$ cat src/rtl/fifo_wptr_full.sv
// Write-side pointer and flag logic for an asynchronous FIFO. It synchronizes the Gray read
// pointer into wclk and generates the write enable, the address, and the full/level/overflow flags.
module fifo_wptr_full #(
    parameter int unsigned A_SIZE   = 4,
    parameter int unsigned AF_LEVEL = 12
) (
    input  logic              wclk,
    input  logic              wrst,
    input  logic              winc,
    input  logic              wovf_clr,
    input  logic [A_SIZE:0]   rptr_gray,
    output logic              wen,
    output logic [A_SIZE-1:0] waddr,
    output logic [A_SIZE:0]   wptr_gray,
    output logic              wfull,
    output logic              walmost_full,
    output logic [A_SIZE:0]   wlevel,
    output logic              woverflow
);

    localparam logic [A_SIZE:0] AfLevel = (A_SIZE + 1)'(AF_LEVEL);

    logic [A_SIZE:0] wq1_q, wq2_q;
    logic [A_SIZE:0] wbin_q, wbin_d;
    logic [A_SIZE:0] wgray_q, wgray_d;
    logic [A_SIZE:0] wlevel_q, wlevel_d;
    logic            wfull_q, wfull_d;
    logic            walmost_full_q, walmost_full_d;
    logic            woverflow_q, woverflow_d;
    logic [A_SIZE:0] rbin_s;
    logic [A_SIZE:0] full_cmp;

    assign wen          = winc & ~wfull_q;
    assign waddr        = wbin_q[A_SIZE-1:0];
    assign wptr_gray    = wgray_q;
    assign wfull        = wfull_q;
    assign walmost_full = walmost_full_q;
    assign wlevel       = wlevel_q;
    assign woverflow    = woverflow_q;

    // Full when the write pointer has lapped the synchronized read pointer exactly once.
    assign full_cmp = {~wq2_q[A_SIZE:A_SIZE-1], wq2_q[A_SIZE-2:0]};

    always_comb begin
        rbin_s         = '0;
        rbin_s[A_SIZE] = wq2_q[A_SIZE];
        for (int i = int'(A_SIZE) - 1; i >= 0; i--) begin
            rbin_s[i] = rbin_s[i+1] ^ wq2_q[i];
        end
    end

    always_comb begin
        wbin_d         = wbin_q + (A_SIZE + 1)'(wen);
        wgray_d        = wbin_d ^ (wbin_d >> 1);
        wfull_d        = (wgray_d == full_cmp);
        wlevel_d       = wbin_d - rbin_s;
        walmost_full_d = (wlevel_d >= AfLevel);
        woverflow_d    = woverflow_q;
        if (winc && wfull_q) begin
            woverflow_d = 1'b1;
        end else if (wovf_clr) begin
            woverflow_d = 1'b0;
        end
    end

    always_ff @(posedge wclk or posedge wrst) begin
        if (wrst) begin
            wq1_q          <= '0;
            wq2_q          <= '0;
            wbin_q         <= '0;
            wgray_q        <= '0;
            wfull_q        <= 1'b0;
            walmost_full_q <= 1'b0;
            wlevel_q       <= '0;
            woverflow_q    <= 1'b0;
        end else begin
            wq1_q          <= rptr_gray;
            wq2_q          <= wq1_q;
            wbin_q         <= wbin_d;
            wgray_q        <= wgray_d;
            wfull_q        <= wfull_d;
            walmost_full_q <= walmost_full_d;
            wlevel_q       <= wlevel_d;
            woverflow_q    <= woverflow_d;
        end
    end

endmodule

$ cat config.mk
export PLATFORM = ihp-sg13g2
export DESIGN_NAME = fifo_wptr_full
export DESIGN_NICKNAME = d
export VERILOG_FILES = /design/src/rtl/fifo_wptr_full.sv
export SDC_FILE = /design/constraint.sdc
export NUM_CORES = 1
export LEC_CHECK = 0
export ABC_CLOCK_PERIOD_IN_PS = 1800
export BUFFER_PORTS_ARGS = -buffer_cell sg13g2_buf_2
export CORE_MARGIN = 20
export CORE_UTILIZATION = 30
export DETAILED_ROUTE_END_ITERATION = 7
export HOLD_SLACK_MARGIN = 0.02
export PLACE_DENSITY = 0.55
export SETUP_SLACK_MARGIN = 0.05
export SLEW_MARGIN = 0
export SYNTH_ARGS = -nofsm -noshare
export SYNTH_HDL_FRONTEND = slang
export SYNTH_SLANG_ARGS = --single-unit
$ cat constraint.sdc
create_clock -name wclk -period 1.8 [get_ports wclk]
set_clock_uncertainty 0.05 [all_clocks]
set_input_delay 0 -clock wclk [delete_from_list [all_inputs] [get_ports wclk]]
set_output_delay 0 -clock wclk [all_outputs]
set_load 0.005 [all_outputs]
# Word level (Yosys, flattened, before mapping)
# Cells that the tools add are included.
# totals
regBits	28
in_bits	9
out_inout_bits	18
word_cells	24
# op_classes
addsub	2
n_lt_le_gt_ge	1
eq_ne	1
mux	2
n_bitwise	8
n_reduce_logical	2
# ops
cell	count
$add A5 B1 Y5	1
$eq A5 B5 Y1	1
$ge A5 B4 Y1 const B	1
$sub A5 B5 Y5	1
$xor A5 B4 Y5	1
$xor A1 B1 Y1	4
$mux W1	2
$not A2 Y2	1
$reduce_bool A2 Y1	1
$and A1 B1 Y1	1
$logic_and A1 B1 Y1	1
$not A1 Y1	1

# Depth between registers and ports, before layout
# Gate-level depths: netlist of the first run.
# logic_depth
depth_word	6
mapped_depth	11
depth_no_buf	10

# Worst setup path after synthesis of the first run
# No wires, ideal clock.
# synth_timing
path_kind	register to register
startpoint	register wbin_q[0]
endpoint	register walmost_full_q, in the netlist walmost_full
setup_ns	0.119
arrival_time_ns	1.462
required_ns	1.631
setup_slack_ns	0.169
stages_incl_launch_ff	11
path_buffers	1
synth_period_minus_slack_ns	1.631
path_cell_list	dfrbpq_1 buf_8 nand3b_1 nor3_1 nand2_1 xor2_1 inv_1 or3_1 nor3_1 nor4_2 a21o_1
# synth_via
elab_chain_cells	3
# synth_rtl
element	line_no	text
start, declared	24	logic [A_SIZE:0] wbin_q, wbin_d;
start signal, assigned	79	wbin_q <= wbin_d;
$add A5 B1 Y5	53	wbin_d = wbin_q + (A_SIZE + 1)'(wen);
net wbin_d[4]	24	
$sub A5 B5 Y5	56	wlevel_d = wbin_d - rbin_s;
$ge A5 B4 Y1	57	walmost_full_d = (wlevel_d >= AfLevel);
net walmost_full_d	28	logic walmost_full_q, walmost_full_d;
end signal, assigned	82	walmost_full_q <= walmost_full_d;
end, declared	28	
# The timed path passes the listed nets, and every way through them passes these cells.
# A chain may end at the register's enable or synchronous reset.

# Final worst setup path of the first run
# layout_timing
startpoint	register wq2_q[2]
endpoint	register walmost_full_q, in the netlist walmost_full
# layout_via
elab_chain_cells	5
# layout_rtl
element	line_no	text
start, declared	23	logic [A_SIZE:0] wq1_q, wq2_q;
start signal, assigned	78	wq2_q <= wq1_q;
$xor A1 B1 Y1 *	48	rbin_s[i] = rbin_s[i+1] ^ wq2_q[i];
$xor A1 B1 Y1 (2 in series)	48	
$sub A5 B5 Y5 *	56	
net wlevel_d[2]	26	logic [A_SIZE:0] wlevel_q, wlevel_d;
$ge A5 B4 Y1 *	57	
net walmost_full_d	28	
# Mark *: on every way through the listed nets, which the timed path passes. The rest lies on a longest branch.

==> metrics.md, run 1 <==
| Metric | Value |
|---|---|
| Status | `complete, no violations` |
| Setup TNS | `0 ns` |
| Total Power | `0.002460 W` |
| Post-route DRC violation count | `0` |
| CTS root buffer | `buf_4` |
| Max VDD drop | `between 0.004 and 0.005 V` |
| DP Worst Slack | `slightly above 0.03 ns` |
| Synth cell types | `26` |
| CTS Buf Count | `5` |
| Post-Route Utilization | `39.41%` |
| GR Overflow Total | `0` |
| RSZ-0062 raised after global routing | `false` |
| WL final | `4539 um` |
| DRT iter0 DRCs | `55` |
| Cell count after placement | `185` |
| Post-DR vias/cell | `5.673` |
| Kind of start point of the critical path | `flop` |
| DP Wirelength | `between 3000 and 4000 um` |
| # diodes | `0` |
| Setup violations, final | `0` |
| Slew headroom | `roughly 92%` |
| N_taps | `0` |
| Crit path kind | `flop to flop` |
| Post-layout minimum cycle time | `1.671 ns` |
| Post-route ant nets | `0` |
| Clock tree buffer depth | `2` |
| Die width | `roughly 130 um` |
| Wire length on Metal3 | `1905 um` |
| Wl on Metal2 | `2502 um` |
| Final hold viol count | `0` |
| Slew @ Worst Pin | `0.2027 ns` |
| Crit path DAT | `1.70 ns` |
| Max-fanout violation count | `0` |
| PwrDens | `787.3 nW/um2` |
| Vias in the first global route | `around 1100` |
| Drt wl/cell | `21.82 um` |
| Cell Rows | `23` |
| Worst Path Max Fanout | `5` |
| Fillcell total | `504` |
| Sink Count | `27` |
| Syn Std Cell Area | `~2500 um2` |
| Total global routing track utilization | `3.696%` |
| Setup WS post-layout | `about 0.13 ns` |
| Placer Congestion | `between 0.4 and 0.5` |
| Initial antenna violation count | `0` |
| Period utilisation layout | `92.84%` |
| PortBufs | `26` |
| Mapped Nets | `approximately 160` |
| Clock latency on the worst-skew pair | `0.19 ns` |
| Syn Area/Cell | `17.24 um2` |
| Setup slack, reg-to-reg | `around 0.13 ns` |
| Max Cap Viol | `0` |
| Pleak | `315.5 nW` |
| Synth Register Bits | `27` |
| Ratio of cells with drive above 1 in the final layout | `19.71%` |
| Layout Nets | `218` |
| Reg clk slew, reported paths | `0.05 ns` |
| Ys Warns | `1` |
| 1st-pass router iterations | `4` |
| H-Tree Depth | `2` |
| Top Ports | `27` |
| Seq/Total Area, Yosys | `a little over half` |
| Hold WC Path Type | `input port to async pin` |
| Syn Inst Count | `146` |
| Max Clock Freq | `about 0.6 GHz` |
| Largest net degree at the start of global routing | `9` |
| Die area | `17320 um2` |
| Metal4 wire length | `130 um` |
| Cell Count, Final, Fillers Out | `208` |
| Core ar. | `7929 um2` |
| Final Max Tran Viols | `0` |
| Area Overhead vs Synth | `24.15%` |
| WP data required | `between 1.5 and 2 ns` |
| Initial Util | `31.74%` |
| Vias | `1180` |
| First-pass GRT wire length | `7142 um` |
| Crit. End Element | `flop` |
| Die height | `between 100 and 150 um` |
| CTS tree | `done` |
-- power breakdown --
part	switching [W]	total (W)	internal (W)
combinational	0.000559	0.00107	0.000513
sequential	0.0000788	0.00116	0.00109
clock	0.000118	0.000222	0.000104
total	0.000756	0.00246	0.00170
-- kinds of logic after synthesis --
kind of cell / Yosys count / share of synthesized area (%)
and+or+nand+nor: 49 / 17.09
AOI/OAI and AO/OA: 27 / 10.52
DFF: 27 / 52.56
xor gates and xnor gates: 21 / 12.11
buffers and inverters: 19 / 5.552
muxes: 3 / 2.163
-- critical path, cell delays in order (launching register included) --
cell	delay [ns]
dfrbpq_1	0.21
xor2_1	0.13
xnor2_1	0.11
buf_2	0.11
mux2_1	0.16
a21oi_1	0.10
a221oi_1	0.07
xnor2_1	0.12
buf_2	0.11
buf_1	0.09
nor3_1	0.09
a22oi_1	0.09
a21o_1	0.11
-- cells in the mapped netlist --
| master | count | area (um2) |
|---|---|---|
| nand3_1 | 4 | 36.29 |
| or4_1 | 1 | 14.52 |
| nand4_1 | 1 | 10.89 |
| xor2_1 | 7 | 101.6 |
| xnor2_1 | 14 | 203.2 |
| mux2_1 | 3 | 54.43 |
| buf_2 | 4 | 36.29 |
| nor3_1 | 4 | 36.29 |
| buf_8 | 1 | 23.59 |
| nand2_1 | 13 | 94.35 |
| nor4_1 | 2 | 21.77 |
| nand3b_1 | 1 | 12.70 |
| o21ai_1 | 14 | 127.0 |
| a21o_1 | 1 | 12.70 |
| nor4_2 | 1 | 21.77 |
| nor2_1 | 12 | 87.09 |
| nand2b_1 | 4 | 36.29 |
| a22oi_1 | 6 | 65.09 |
| a21oi_1 | 5 | 45.36 |
| inv_1 | 12 | 65.32 |
| or3_1 | 1 | 12.70 |
| dfrbpq_1 | 27 | 1323 |
| buf_1 | 2 | 14.52 |
| a221oi_1 | 1 | 14.52 |
| nor2b_1 | 1 | 9.072 |
| and2_1 | 4 | 36.29 |
-- path summary, 6_finish.rpt --
check	cells after the start	endpoint	from
hold reg to reg	0	wq2_q[2]	wq1_q[2]
min in group wclk	4	wbin_q[1]	winc
hold / removal	2	wbin_q[0]	wrst
setup reg to reg	12	walmost_full	wq2_q[2]
setup / recovery	12	walmost_full	wq2_q[2]
max in group asynchronous	4	wlevel[3]	wrst
-- placed cells by master, fill, tap and decap left out --
| cell | n |
|---|---|
| nor2b_2 | 1 |
| o21ai_1 | 14 |
| a221oi_1 | 1 |
| nor4_1 | 1 |
| nand3_1 | 4 |
| a21o_1 | 1 |
| nand4_1 | 1 |
| or3_1 | 1 |
| mux2_1 | 3 |
| dfrbpq_1 | 27 |
| inv_1 | 13 |
| xor2_1 | 7 |
| a21oi_2 | 1 |
| buf_4 | 5 |
| nor4_2 | 2 |
| or4_1 | 1 |
| nand2_1 | 13 |
| and2_1 | 4 |
| a22oi_1 | 6 |
| buf_1 | 25 |
| nand2b_1 | 4 |
| buf_2 | 31 |
| xnor2_1 | 14 |
| dlygate4sd3_1 | 7 |
| nand3b_1 | 1 |
| nor3_2 | 1 |
| nor2_1 | 12 |
| nor3_1 | 3 |
| a21oi_1 | 4 |
-- per-stage QoR --
| stage | hold slack (ns) | instance area (um2) |
|---|---|---|
| floorplan | -0.01777 | 2517 |
| global placement | 0.04132 | 2823 |
| detailed placement | 0.04222 | 2823 |
| CTS | 0.09575 | 3070 |
| global route | 0.1158 | 3124 |
| finish | 0.08574 | 3124 |
-- layout make-up --
cell class	instances	area [um2]	area share, %
inverter	12	65.32	2.091
multi-input combinational	100	1081	34.61
clock inverter	1	5.443	0.1742
clock buffer	5	72.58	2.323
sequential	27	1323	42.33
timing repair buffer	63	577.0	18.47
-- metal layers --
metal / track usage [%] / share of wire, %
Metal5: 0 / 0
Metal4: 0 / 2.9
Metal3: 5.420 / 42
Metal2: 9.954 / 55
-- flip-flops by register name (all words and copies together) (netlist names) --
register	flops
wq1_q	5
wq2_q	5
wbin_q	5
walmost_full	1
wlevel	5
woverflow	1
wptr_gray	4
wfull	1
-- what timing repair did --
action	CTS	global route
setup buffers	6	4
endpoints found under the hold margin	6	0
endpoints found under the setup margin	2	3
hold buffers	7	0
gates resized for setup	2	4
pin swaps	2	4
cloned	0	0
Power figures use the tool's default switching activity.
==> inputs of run 2 (changes only) <==
- CORE_ASPECT_RATIO: not set -> 1.25
- PLACE_DENSITY: 0.55 -> not set
==> run 2 against run 1 <==
  * Utilization is 1.1 points lower
  * Power decreased by 3.3%
  * Die area is 0.26% higher
  * Routed wire length decreased by 7.9%
  * Register-to-register slack got worse by 0.02 ns
  * First-iteration DRC count shrank 22%
  * Via count shrank 5.8%
  * Critical endpoint unchanged
==> metrics.md, run 2 (synthesized netlist as in run 1, its figures left out) <==
| Metric | Value |
|---|---|
| GR Util Metal4 | `0% (unchanged)` |
| N_taps | `0 (unchanged)` |
| Max Cap Viol | `0 (unchanged)` |
| R2R cell count | `11 (-1)` |
| DP Wirelength | `3227 um (-6.7%)` |
| Die width | `121.9 um (-7.3%)` |
| Clock latency on the worst-skew pair | `0.20 ns (about the same)` |
| Crit path DAT | `1.73 ns (+0.03 ns)` |
| WHS | `0.08484 ns (-0.0008988 ns)` |
| Post-route DRC violation count | `0 (unchanged)` |
| Crit path kind | `flop to flop` |
| DRT iter0 DRCs | `43 (-22%)` |
| Max VDD drop | `0.006373 V (+47%)` |
| Hold_sp | `winc` |
| Core ar. | `8020 um2 (+1.1%)` |
| Sw Pwr | `0.0007105 W (-6.0%)` |
| Worst R2R End | `walmost_full` |
| Slew headroom | `88.05% (-3.9 points)` |
| Total global routing track utilization | `3.427% (-0.27 points)` |
| Largest net degree at the start of global routing | `9 (unchanged)` |
| Depth of the worst hold-timing path | `4` |
| CTS tree | `done` |
| Comb power frac | `41.5% (-2.1 points)` |
| First-pass GRT wire length | `6393 um (-10%)` |
| GR Overflow Total | `0 (unchanged)` |
| RSZ-0062 raised after global routing | `true` |
| Worst r2r src | `wbin_q[1]` |
| Top Usage Layer GRT | `Metal2` |
| 1st-pass router iterations | `4 (unchanged)` |
| Clock Power Share | `9.6% (+0.6 points)` |
| # diodes | `0 (unchanged)` |
| Initial Util | `31.38% (-0.36 points)` |
| Placer Congestion | `0.4723 (-2.5%)` |
| Most frequent cells in the layout | `buf_2 (31), dfrbpq_1 (26), buf_1 (20), xnor2_1 (14), o21ai_1 (14)` |
| Commonest non-fill, non-tap cell in the layout | `buf_2` |
| Vias in the first global route | `1071 (-6.0%)` |
| Area Overhead vs Synth | `21.92%` |
| Pleak | `322.3 nW (+2.1%)` |
| Die height | `142.4 um (+8.2%)` |
| Status | `complete, no violations` |
| Initial antenna violation count | `0 (unchanged)` |
| Setup TNS | `0 ns (unchanged)` |
| Internal | `0.001668 W (-2.1%)` |
| Post-route ant nets | `0 (unchanged)` |
| WL final | `4181 um (-7.9%)` |
| Drt wl/cell | `20.60 um (-5.6%)` |
| Sw Ratio | `29.87% (-0.85 points)` |
| Layout Nets | `213 (-2.3%)` |
| Vias | `1112 (-5.8%)` |
| Hold WC Path Type | `input port to flop` |
| Die area | `17360 um2 (+0.26%)` |
| CTS root buffer | `buf_4` |
| Max Clock Freq | `0.5906 GHz (-1.3%)` |
| Cell Rows | `26 (+13%)` |
| H-Tree Depth | `2 (unchanged)` |
| Min-Delay Endpoint | `wbin_q[1]` |
| Reg power frac | `49.0% (+1.6 points)` |
| Reg clk slew, reported paths | `0.05 ns (about the same)` |
| Final hold viol count | `0 (unchanged)` |
| PwrDens | `775.2 nW/um2 (-1.5%)` |
| Setup violations, final | `0 (unchanged)` |
| WP data required | `1.83 ns (about the same)` |
| Period utilisation layout | `94.07% (+1.2 points)` |
| Metal2 Resource Use GR | `9.178% (-0.78 points)` |
| CTS Buf Count | `5 (unchanged)` |
| Post-DR vias/cell | `5.478 (-3.4%)` |
| Cell Count, Final, Fillers Out | `203 (-2.4%)` |
| Total Power | `0.002378 W (-3.3%)` |
| Crit. End Element | `flop` |
| Clock tree buffer depth | `2 (unchanged)` |
| Slew @ Worst Pin | `0.2995 ns (+0.09677 ns)` |
| Sink Count | `27 (unchanged)` |
| Kind of start point of the critical path | `flop` |
| Ratio of cells with drive above 1 in the final layout | `19.21% (-0.50 points)` |
| Setup slack, reg-to-reg | `0.11 ns (-0.02 ns)` |
| Metal3 GRT Util | `4.998% (-0.42 points)` |
| PortBufs | `26 (unchanged)` |
| Post-layout minimum cycle time | `1.693 ns (+0.02207 ns)` |
| Final Max Tran Viols | `0 (unchanged)` |
| Max-fanout violation count | `0 (unchanged)` |
| Cell count after placement | `186 (+0.54%)` |
| Fillcell total | `523 (+3.8%)` |
| Top Ports | `27 (unchanged)` |
| Worst Path Max Fanout | `7 (+2)` |
| Post-Route Utilization | `38.26% (-1.1 points)` |
==> run 2: changes by cell type in the layout (fill, tap and decap cells not counted), sizes merged <==
cell  delta
buf      -5
==> run 2: area by class of cell <==
cell class / count / area, um2 / share of cell area (%)
inverters: 12 / 65.32 / 2.129
clock buffers: 5 / 72.58 / 2.365
clock inverters: 1 / 5.443 / 0.1774
flip-flops and latches: 27 / 1325 / 43.17
multi-input cells: 100 / 1060 / 34.54
repair buffers: 58 / 540.7 / 17.62
==> run 2: power by group through the flow <==
| stage | Sequential, W | Combinational, W | Clock, W |
|---|---|---|---|
| after global placement | 0.00117 | 0.000932 | 0 |
| final | 0.00116 | 0.000986 | 0.000228 |
| after global routing | 0.00118 | 0.00110 | 0.000252 |
| after floorplan | 0.00116 | 0.000647 | 0 |
| after CTS | 0.00116 | 0.000955 | 0.000238 |
| after detailed placement | 0.00117 | 0.000937 | 0 |
==> run 2: how the worst max path moves through the flow <==
stage,from,end,slack [ns],depth (start not counted)
CTS,wfull,walmost_full,0.07,10
global placement,wfull,walmost_full,0.1,10
floorplan,wbin_q[0],walmost_full,0.17,10
finish,wbin_q[1],walmost_full,0.11,11
detailed placement,wfull,walmost_full,0.09,10
global route,wfull,walmost_full,-0.008,11
==> run 2: critical path, stage by stage, from the launching register on <==
cell      delay, ns
dfrbpq_1       0.23
buf_1          0.15
nor2_1         0.11
nand2b_1       0.10
mux2_1         0.14
a21oi_1        0.07
a221oi_1       0.06
xnor2_1        0.19
buf_1          0.11
nor4_1         0.17
nor4_2         0.09
a21o_1         0.11
==> run 2: stage by stage <==
stage	worst slack, ns	area [um2]
3_5_place_dp	0.09222	2832
4_1_cts	0.06718	3025
2_1_floorplan	0.1688	2517
5_1_grt	-0.008364	3068
6_report	0.1068	3068
3_3_place_gp	0.09871	2832
==> run 2: repair_timing <==
item                                    in CTS  in global routing
hold buffers                                 7                  0
setup buffers                                0                  4
endpoints found under the setup margin       0                  2
gates resized for setup                      0                  5
hold endpoints to repair                     6                  0
==> run 2: per-layer routing <==
metal	routed length (um)	up-vias
Metal4	117	0
Metal5	0	-
Metal3	1646	22
Metal2	2417	469
Metal1	-	621
==> inputs of run 3 (changes only) <==
- PLACE_DENSITY: not set -> 0.45
- TNS_END_PERCENT: not set -> 30
==> run 3 against run 2 <==
  * Register-to-register slack improved by 0.06 ns
  * Sequential share of layout area is 0.72 points lower
  * Flip-flop and latch count stayed put
  * Worst hold slack lost 0.0011 ns
  * Maximum frequency rose by 3.7%
  * Via count is 0.54% higher
  * Critical path depth rose by 1
  * Highest routed layer unchanged
==> metrics.md, run 3 (synthesized netlist as in run 1, its figures left out) <==
| Metric | Value |
|---|---|
| Final Cell Area | `3124 um2 (+1.8%)` |
| Total global routing track utilization | `3.643% (+0.22 points)` |
| Reg clk slew, reported paths | `0.05 ns (about the same)` |
| CP peak stage delay | `0.20 ns (-0.03 ns)` |
| Core ar. | `8020 um2 (unchanged)` |
| PortBufs | `26 (unchanged)` |
| Fillcell total | `519 (-0.76%)` |
| Reg power frac | `47.3% (-1.7 points)` |
| Cell type group with the largest total delay on the critical path | `compound AO/OA/AOI/OAI gates` |
| Status | `complete, no violations` |
| Die width | `121.9 um (unchanged)` |
| Worst Path Max Fanout | `4 (-3)` |
| First-pass GRT wire length | `6782 um (+6.1%)` |
| Commonest non-fill, non-tap cell in the layout | `buf_2` |
| Max Clock Freq | `0.6126 GHz (+3.7%)` |
| Die height | `142.4 um (unchanged)` |
| Slowest CP cell | `dfrbpq_2` |
| Crit path DAT | `1.66 ns (-0.07 ns)` |
| Placer Congestion | `0.4904 (+3.8%)` |
| CTS Buf Count | `5 (unchanged)` |
| Post-route ant nets | `0 (unchanged)` |
| Vias | `1118 (+0.54%)` |
| RSZ-0062 raised after global routing | `false` |
| Internal | `0.001699 W (+1.9%)` |
| Pleak | `320.8 nW (-0.46%)` |
| Critical Path, Cell by Cell | `xor2_1 -> xnor2_1 -> buf_2 -> mux2_1 -> a21oi_1 -> a221oi_1 -> xnor2_1 -> buf_2 -> buf_2 -> nand2_1 -> a22oi_1 -> a21o_1` |
| Post-DR vias/cell | `5.454 (-0.44%)` |
| DP Worst Slack | `0.06431 ns (-0.02791 ns)` |
| PwrDens | `783.6 nW/um2 (+1.1%)` |
| Period utilisation layout | `90.69% (-3.4 points)` |
| Setup violations, final | `0 (unchanged)` |
| Clock tree buffer depth | `2 (unchanged)` |
| WL final | `4444 um (+6.3%)` |
| Slew headroom | `91.02% (+3.0 points)` |
| Cell Rows | `26 (unchanged)` |
| 1st-pass router iterations | `6 (+2)` |
| Layout Nets | `215 (+0.94%)` |
| Drt wl/cell | `21.68 um (+5.3%)` |
| Kind of start point of the critical path | `flop` |
| CTS root buffer | `buf_4` |
| Ratio of cells with drive above 1 in the final layout | `22.93% (+3.7 points)` |
| Slew @ Worst Pin | `0.2251 ns (-0.07439 ns)` |
| Final hold viol count | `0 (unchanged)` |
| DRT iter0 DRCs | `75 (+74%)` |
| DP Wirelength | `3422 um (+6.0%)` |
| Setup TNS | `0 ns (unchanged)` |
| Vias in the first global route | `1075 (+0.37%)` |
| Placed Area | `2834 um2 (about the same)` |
| Most frequent cells in the layout | `buf_2 (33), dfrbpq_1 (25), buf_1 (20), xnor2_1 (14), o21ai_1 (14)` |
| CTS tree | `done` |
| Most frequent CP cell | `buf_2` |
| Final Max Tran Viols | `0 (unchanged)` |
| Top Ports | `27 (unchanged)` |
| N_taps | `0 (unchanged)` |
| Clock Power Share | `9.3% (-0.3 points)` |
| Hold WC Path Type | `input port to async pin` |
| WP data required | `1.83 ns (about the same)` |
| Post-layout minimum cycle time | `1.632 ns (-0.06076 ns)` |
| Crit path kind | `flop to flop` |
| Sink Count | `27 (unchanged)` |
| GR Overflow Total | `0 (unchanged)` |
| R2R cell count | `12 (+1)` |
| H-Tree Depth | `2 (unchanged)` |
| Post-route DRC violation count | `0 (unchanged)` |
| Largest net degree at the start of global routing | `9 (unchanged)` |
| Initial Util | `31.38% (unchanged)` |
| Crit. End Element | `flop` |
| # diodes | `0 (unchanged)` |
| Max VDD drop | `0.004251 V (-33%)` |
| Area Overhead vs Synth | `24.15%` |
| Sw Pwr | `0.0007491 W (+5.4%)` |
| Initial antenna violation count | `0 (unchanged)` |
| Logic depth of the worst setup path including buffers | `12 (+1)` |
| Sw Ratio | `30.60% (+0.72 points)` |
| Setup WS post-layout | `0.1676 ns (+0.06076 ns)` |
| Die area | `17360 um2 (unchanged)` |
| Buffers & Inverters on Critical Path | `3 (+1)` |
| Comb power frac | `43.4% (+1.9 points)` |
| Max-fanout violation count | `0 (unchanged)` |
| Max Cap Viol | `0 (unchanged)` |
| Clock latency on the worst-skew pair | `0.19 ns (about the same)` |
==> run 3: cell types whose count changed in the layout (fill, tap and decap cells not counted), sizes merged <==
| cell | before | now |
|---|---|---|
| buf | 56 | 58 |
==> run 3: repair_timing <==
item                                   4_1_cts  5_1_grt
endpoints found under the hold margin        6        0
gates resized for setup                      1       10
setup endpoints to repair                    1        3
hold buffers                                 7        0
setup buffers                                0        6
pin swaps                                    0        3
==> run 3: routing by layer <==
metal	GRT usage (%)	wire length, um	part of all wire (%)	up-vias
Metal1	-	-	-	626
Metal4	0	92	2.1	0
Metal2	9.096	2390	54	469
Metal3	5.827	1961	44	23
Metal5	0	0	0	-
==> run 3: worst paths after layout <==
check	start	slack (ns)	endpoint
max in group asynchronous	wrst	1.32	wptr_gray[0]
hold reg to reg	wq1_q[2]	0.15	wq2_q[2]
setup reg to reg	wq2_q[2]	0.17	walmost_full
hold / removal	wrst	0.08	wq1_q[1]
min in group wclk	winc	0.11	wbin_q[1]
setup / recovery	wq2_q[2]	0.17	walmost_full
==> run 3: per-stage QoR <==
stage,util [%],std cells,power (W),hold WS [ns]
2_1_floorplan,-,146,0.001806,-0.01777
3_3_place_gp,35.34,186,0.002135,0.04091
3_5_place_dp,35.34,186,0.002138,0.04098
4_1_cts,37.76,199,0.002394,0.08190
5_1_grt,38.96,205,0.002612,0.08980
6_report,38.96,205,0.002448,0.08378
==> run 3: area by class of cell <==
class / instances / area (um2) / share of cell area [%]
clock inverter: 1 / 5.443 / 0.1742
inverter: 12 / 65.32 / 2.091
timing repair buffer: 60 / 558.8 / 17.89
multi-input combinational: 100 / 1096 / 35.08
clock buffer: 5 / 72.58 / 2.323
sequential: 27 / 1326 / 42.45
==> run 3: power by group through the flow <==
stage	logic (W)	registers [W]	clock network, W
after global routing	0.00117	0.00118	0.000263
after global placement	0.000968	0.00117	0
final	0.00106	0.00116	0.000227
after CTS	0.000992	0.00116	0.000243
after floorplan	0.000647	0.00116	0
after detailed placement	0.000968	0.00117	0
==> run 3: worst reg2reg max path: stages, from the launching register on <==
cell and delay, ns:
dfrbpq_2 0.20, xor2_1 0.12, xnor2_1 0.10, buf_2 0.11
mux2_1 0.12, a21oi_1 0.07, a221oi_1 0.12, xnor2_1 0.13
buf_2 0.13, buf_2 0.10, nand2_1 0.06, a22oi_1 0.09
a21o_1 0.12
